`config.mk`:
```
export PLATFORM = asap7
export DESIGN_NAME = bin_to_bcd_seq
export DESIGN_NICKNAME = d
export VERILOG_FILES = /design/src/rtl/calc_pkg.sv /design/src/rtl/bcd_digit_adjust.sv /design/src/rtl/bin_to_bcd_seq.sv
export SDC_FILE = /design/constraint.sdc
export NUM_CORES = 1
export LEC_CHECK = 0
export ABC_AREA = 1
export BUFFER_PORTS_ARGS = -buffer_cell BUFx2_ASAP7_75t_R
export CORE_MARGIN = 2
export CORE_UTILIZATION = 64
export CORNER = BC
export CTS_CLUSTER_SIZE = 14
export DETAILED_ROUTE_END_ITERATION = 12
export PLACE_DENSITY_LB_ADDON = 0.08
export SLEW_MARGIN = 20
export SYNTH_ARGS = -nofsm -noshare
export SYNTH_HDL_FRONTEND = slang
export SYNTH_HIERARCHICAL = 1
export SYNTH_MINIMUM_KEEP_SIZE = 0
export SYNTH_SLANG_ARGS = --single-unit
```
`constraint.sdc`:
```
# times in ps, capacitances in fF
create_clock -name clk -period 280 [get_ports clk]
set_input_delay 0 -clock clk [delete_from_list [all_inputs] [get_ports clk]]
set_output_delay 0 -clock clk [all_outputs]
set_load 2 [all_outputs]
```
`src/rtl/calc_pkg.sv`:
```
// Constants shared by control_unit, bin_to_bcd_seq and DisplayRotator:
// converter FSM encodings, display width and operand width.
package calc_pkg;

  localparam logic [1:0] ST_IDLE  = 2'd0;
  localparam logic [1:0] ST_SHIFT = 2'd1;
  localparam logic [1:0] ST_DONE  = 2'd2;

  localparam int DISP_DIGITS = 8;
  localparam int OPERAND_W   = 32;

  // Decimal digits needed to hold any w-bit unsigned value.
  function automatic int calc_int_digits(input int w);
    return (w * 3) / 10 + 1;
  endfunction

endpackage

```
`src/rtl/bcd_digit_adjust.sv`:
```
// Double-dabble add-3 cell: a digit of 5 or more is pre-biased so the
// following left shift carries correctly into the next decimal digit.
module bcd_digit_adjust (
  input  logic [3:0] d_i,
  output logic [3:0] d_o
);

  assign d_o = (d_i >= 4'd5) ? d_i + 4'd3 : d_i;

endmodule

```
`src/rtl/bin_to_bcd_seq.sv`:
```
// Sequential shift-add-3 binary to BCD converter with leading-zero blank
// mask and overflow flag for the display.
module bin_to_bcd_seq
  import calc_pkg::*;
#(
  parameter int WIDTH  = OPERAND_W,
  parameter int DIGITS = DISP_DIGITS
) (
  input  logic                  clk,
  input  logic                  reset,
  input  logic [WIDTH-1:0]      bin_in,
  input  logic                  start,
  output logic                  busy,
  output logic                  done,
  output logic [4*DIGITS-1:0]   bcd_out,
  output logic [DIGITS-1:0]     blank,
  output logic                  overflow
);

  localparam int INT_DIGITS = calc_int_digits(WIDTH);
  localparam int BCD_W      = INT_DIGITS * 4;
  localparam int CNT_W      = $clog2(WIDTH);
  localparam logic [DIGITS-1:0] BLANK_RST = {{(DIGITS-1){1'b1}}, 1'b0};

  logic [1:0]          state_q, state_d;
  logic [CNT_W-1:0]    cnt_q, cnt_d;
  logic [BCD_W-1:0]    bcd_q, bcd_d, bcd_adj;
  logic [WIDTH-1:0]    bin_q, bin_d;
  logic [4*DIGITS-1:0] bcd_out_q, bcd_out_d;
  logic [DIGITS-1:0]   blank_q, blank_d, blank_calc;
  logic                ovf_q, ovf_d, ovf_calc;
  logic                done_q, done_d;
  logic                upper_zero;

  for (genvar g = 0; g < INT_DIGITS; g++) begin : g_adj
    bcd_digit_adjust u_adj (
      .d_i (bcd_q[4*g +: 4]),
      .d_o (bcd_adj[4*g +: 4])
    );
  end

  // Overflow is any nonzero digit beyond the display; blanking walks down
  // from the top digit and stops at the first nonzero one.
  always_comb begin
    ovf_calc = 1'b0;
    for (int i = DIGITS; i < INT_DIGITS; i++) begin
      ovf_calc = ovf_calc | (|bcd_q[4*i +: 4]);
    end
    blank_calc = '0;
    upper_zero = !ovf_calc;
    for (int i = DIGITS - 1; i >= 1; i--) begin
      upper_zero    = upper_zero && (bcd_q[4*i +: 4] == 4'd0);
      blank_calc[i] = upper_zero;
    end
  end

  always_comb begin
    state_d   = state_q;
    cnt_d     = cnt_q;
    bcd_d     = bcd_q;
    bin_d     = bin_q;
    bcd_out_d = bcd_out_q;
    blank_d   = blank_q;
    ovf_d     = ovf_q;
    done_d    = 1'b0;
    case (state_q)
      ST_IDLE: begin
        if (start) begin
          bin_d   = bin_in;
          bcd_d   = '0;
          cnt_d   = '0;
          state_d = ST_SHIFT;
        end
      end
      ST_SHIFT: begin
        bcd_d = BCD_W'({bcd_adj, bin_q[WIDTH-1]});
        bin_d = {bin_q[WIDTH-2:0], 1'b0};
        cnt_d = cnt_q + CNT_W'(1);
        if (cnt_q == CNT_W'(WIDTH - 1)) begin
          state_d = ST_DONE;
        end
      end
      ST_DONE: begin
        bcd_out_d = bcd_q[4*DIGITS-1:0];
        blank_d   = blank_calc;
        ovf_d     = ovf_calc;
        done_d    = 1'b1;
        state_d   = ST_IDLE;
      end
      default: state_d = ST_IDLE;
    endcase
  end

  always_ff @(posedge clk) begin
    if (reset) begin
      state_q   <= ST_IDLE;
      cnt_q     <= '0;
      bcd_q     <= '0;
      bin_q     <= '0;
      bcd_out_q <= '0;
      blank_q   <= BLANK_RST;
      ovf_q     <= 1'b0;
      done_q    <= 1'b0;
    end else begin
      state_q   <= state_d;
      cnt_q     <= cnt_d;
      bcd_q     <= bcd_d;
      bin_q     <= bin_d;
      bcd_out_q <= bcd_out_d;
      blank_q   <= blank_d;
      ovf_q     <= ovf_d;
      done_q    <= done_d;
    end
  end

  assign busy     = (state_q == ST_SHIFT);
  assign done     = done_q;
  assign bcd_out  = bcd_out_q;
  assign blank    = blank_q;
  assign overflow = ovf_q;

endmodule

```
==> results of run 1 <==
-- power breakdown --
group          switching (W)  total (W)  internal (W)
registers          0.0000115   0.000683      0.000671
clock network       0.000266   0.000831      0.000565
logic              0.0000907   0.000193      0.000102
-- critical path, cell delays in order (launching register included) --
cell and delay [ps]:
DFFHQNx1 53, NOR2x2 19, INVx3 45, BUFx6f 32, NAND2x1 9, BUFx2 14
OA21x2 12, AOI21x1 9, BUFx2 15
-- stage by stage --
step                hold slack, ps    util  setup slack [ps]
floorplan                    14.40       -             125.6
global placement             27.96  0.6916             84.33
detailed placement           28.13  0.6916             81.19
CTS                         0.2584  0.8003             59.15
global route                 1.532  0.8003             46.54
finish                       3.013  0.8003             54.02
-- layout by cell type (no fill, tap or decap), types with 9 or more instances in the layout --
master / count
AOI211x1: 22
NOR2x1: 27
INVx1: 121
NAND2x1: 62
AND2x2: 27
AO21x1: 40
NOR2x2: 11
BUFx2: 203
OAI21x1: 23
OA21x2: 103
AO32x1: 40
DFFHQNx1: 120
BUFx10: 16
AOI21x1: 52
XOR2x1: 9
-- timing repair --
item / CTS / global route
resized for setup: 0 / 0
hold buffers: 125 / 0
hold endpoints to repair: 44 / 0
-- sequential cells by signal (all words and copies together) (netlist names) --
name and cells:
blank 7, bcd_out 32, overflow 1, bcd_q 40
bin_q 32, state_q 2, done 1, cnt_q 5
-- worst paths after layout --
check	from	to	slack, ps
max reg2reg	state_q[0]	bin_q[16]	54
min	bin_in[20]	bin_q[20]	3
min reg2reg	overflow	overflow	41
max	state_q[0]	bin_q[16]	54
-- metal layers --
layer,track usage,part of all wire,up-vias
M2,0.1839,0.37,3600
M3,0.1782,0.52,312
M5,0.02724,0.038,0
M1,-,-,2744
M4,0.02308,0.071,80
M7,0,0,-
M6,0,0,0
-- final cells by class --
cell class              instances  share of cell area
inverters                     126             0.05085
repair buffers                209              0.1401
flip-flops and latches        120              0.3170
tie cells                       1           0.0003962
clock buffers                  30             0.05191
well taps                      86             0.02272
clock inverters                 2            0.001321
multi-input cells             428              0.4157
==> results.toml, run 1 <==
[cts]
cts_made_buffers = 17
clock_path_buffers = 2
h-tree-depth = 4
cts.sinks = 120
cts_tree = "built"
clk_latency_ps = 61
cts_root_buf = "BUFx4"
clk_pin_slew_ps = 11
cts_setup_buffers = 0

[critical_path]
start_kind = "flop"
path_class = "flop to flop"
worst_ep_required_time_ps = 332
reg2reg_depth = 8
critical_path_arrival_ps = 278
cp_max_fo = 47
worstSetupEndpointType = "flop"

[route]
viasPerCell = 6.723
via_count = 6736
route.detailed.drc = 0
drt_first_iter_violations = 211
wire_per_inst_um = 1.777
dr_wl_m4_um = 126
wl_um = 1781
m2_length_um = 663
postRouteAntennaNets = 0
dr.pass1.iters = 3
wl_m3_um = 924

[synthesis]
postSynthCellCount = 727
yosysWarnings = 42
synth.cell_area_sq_um = 91.72
syn_nets = 762
syn_area_per_cell_sq_um = 0.1262

[die]
die_h_um = 15.97
coreArea_sq_um = 137.9
io_pins = 78
start_util = 0.6650
rows = 43
die_area_sq_um = 255.1
fp.dieW_um = 15.97

[global_route]
grt_max_degree = 84
track_usage = 0.08524
first_global_vias = 6441
gr-total-overflow = 0
grt_pass1_wl_um = 2977

[sta]
hold_viol_final = 0
period_minus_slack_ps = 226.0
tightest_slew_ps = 126.6
slew_headroom = 0.6043
fin_setup_tns_ps = 0
setup_violations = 0
skew_ps = 3.534
slew_viol_final = 0
min_period_over_period = 0.8071
clock.fmax_mhz = 4425
rsz0062_at_grt = "no"

[hold_path]
holdPathStages = 7
hold_class = "primary input to flop"

[pwr]
p_per_area_nw_per_um2 = 15460
max-vdd-ir-drop_v = 0.008031
power_w = 0.001706
p_leak_nw = 69.92

[layout]
nets = 938
final_area_sq_um = 110.4
multiInputGateArea_sq_um = 45.88
antenna_cells = 0
n_fill_cell = 603
area.sequential_sq_um = 34.99
final_layout_size_suffix_gt1_frac = 0.4247
instances_no_fill = 1002
area_growth_pct = 20.35

[place]
place_area_sq_um = 95.40
dp_hpwl_um = 1118
place.port_buffers = 76
place.gp.congestion = 0.5433
dp_cells = 845

[run_status]
outcome = "complete, no violations"

[job]
drv.max_cap_violation_count = 0
(Power assumes the default switching activity.)
==> run 2, diff against run 1 <==
- CORE_UTILIZATION: 64 -> 59
- clock period: 280 -> 240 ps (I/O delays scaled with it)
==> run 2 against run 1 <==
Via count fell by 0.52%. Largest power group unchanged. Count of clock-buffer cells in the layout fell by 2. Sequential power rose by 17%. Critical endpoint is now bin_q[9]. Routed wire length fell by 2.2%. Worst hold slack got worse by 0.51 ps.
==> results.toml, run 2 (synthesis results as in run 1) <==
[route]
viasPerCell = 6.550
route.detailed.drc = 0
postRouteAntennaNets = 0
via_count = 6701
dr.pass1.iters = 4
wl_um = 1741
wire_per_inst_um = 1.702
drt_first_iter_violations = 208

[sta]
tightest_slew_ps = 95.46
fin_setup_tns_ps = 0
clock.fmax_mhz = 4365
min_period_over_period = 0.9546
rsz0062_at_grt = "no"
period_minus_slack_ps = 229.1
slew_viol_final = 0
setup_violations = 0
slew_headroom = 0.7017
skew_ps = 3.192
setup_slack_ps = 10.90
hold_viol_final = 0

[place]
dp_cells = 851
post-place-ws_ps = 52.44
place.gp.congestion = 0.5391
place.port_buffers = 76
dp_hpwl_um = 1083

[die]
die_area_sq_um = 271.2
io_pins = 78
die_h_um = 16.47
fp.dieW_um = 16.47
start_util = 0.6105
rows = 45
coreArea_sq_um = 150.2

[critical_path]
critPathSlowestCell = "DFFHQNx1"
worst_ep_required_time_ps = 293
path_class = "flop to flop"
crit_chain = "NOR2x2 -> INVx3 -> BUFx6f -> NAND2x1 -> BUFx2 -> OA21x2 -> BUFx2 -> AOI21x1 -> BUFx2"
reg2reg_depth = 9
start_kind = "flop"
max_stage_delay_ps = 53
critical_path_arrival_ps = 282
worstSetupEndpointType = "flop"
cp_max_fo = 34
crit_top_cell = "BUFx2"

[pwr]
p_leak_nw = 70.32
comb_power_share = 0.123
power_switching_w = 0.0004347
swShare = 0.2266
p_seq_frac = 0.415
power.share.clock = 0.462
p_per_area_nw_per_um2 = 17230
max-vdd-ir-drop_v = 0.006503
p_int_w = 0.001483

[layout]
instances_no_fill = 1023
final_cell_mix = "BUFx2 (218), INVx1 (121), DFFHQNx1 (120)"
nets = 955
final_layout_size_suffix_gt1_frac = 0.4352
largest_reg_flops = 40
area_growth_pct = 21.38
final_common_cell = "BUFx2"
antenna_cells = 0
top_register = "bcd_q"
fin_util = 0.7410

[global_route]
track_usage = 0.08040
grt_max_degree = 84
grt_pass1_wl_um = 2901
first_global_vias = 6449
gr-total-overflow = 0

[hold_path]
hold_class = "primary input to flop"
holdPathStages = 7

[cts]
cts_made_buffers = 17
cts_tree = "built"
h-tree-depth = 4
cts_root_buf = "BUFx4"
cts.sinks = 120
clk_pin_slew_ps = 10
clk_latency_ps = 61
clock_path_buffers = 2

[job]
drv.max_cap_violation_count = 0

[run_status]
outcome = "complete, no violations"
-- run 2: worst max-delay path: cells and delay by family (launching register included) --
kind / cells / cell delay, ps
AO/OA/AOI/OAI: 2 / 20
buffers and inverters: 5 / 106
flip-flops: 1 / 53
AND/OR/NAND/NOR: 2 / 27
-- run 2: power groups by stage --
stage          logic, W  clock network, W  registers, W
2_1_floorplan  0.000154                 0      0.000815
3_3_place_gp   0.000164                 0      0.000817
3_5_place_dp   0.000166                 0      0.000817
4_1_cts        0.000232          0.000894      0.000795
5_1_grt        0.000246          0.000920      0.000796
6_report       0.000236          0.000886      0.000796
-- run 2: final timing paths --
kind	from	endpoint	slack [ps]
max	state_q[0]	bin_q[9]	11
min	start	state_q[0]	3
max reg2reg	state_q[0]	bin_q[9]	11
min reg2reg	bcd_out[11]	bcd_out[11]	42
-- run 2: cell type report --
cell class	count	area, sq um
fill	729	38.91
tie	1	0.04374
sequential	120	34.99
clock buffer	28	5.030
inverter	126	5.613
tap	90	2.624
timing repair buffer	226	16.85
multi-input combinational	428	45.88
clock inverter	4	0.2916
-- run 2: per-layer routing --
layer / track usage / vias to the layer above / wire length, um
M7: 0 / - / 0
M1: - / 2779 / -
M3: 0.1678 / 289 / 898
M6: 0 / 0 / 0
M4: 0.02436 / 73 / 121
M5: 0.02712 / 0 / 73
M2: 0.1701 / 3560 / 648
-- run 2: repair_timing --
item,CTS,global route
hold buffers,140,0
resized for setup,0,0
setup buffers,0,0
endpoints found under the hold margin,33,0
-- run 2: per-stage QoR --
stage	hold slack (ps)	total power [W]	cell area, sq um
3_5_place_dp	28.76	0.0009830	95.81
3_3_place_gp	28.63	0.0009808	95.81
4_1_cts	0.2446	0.001921	111.3
6_report	2.504	0.001918	111.3
2_1_floorplan	14.40	0.0009689	91.72
5_1_grt	0.7947	0.001962	111.3
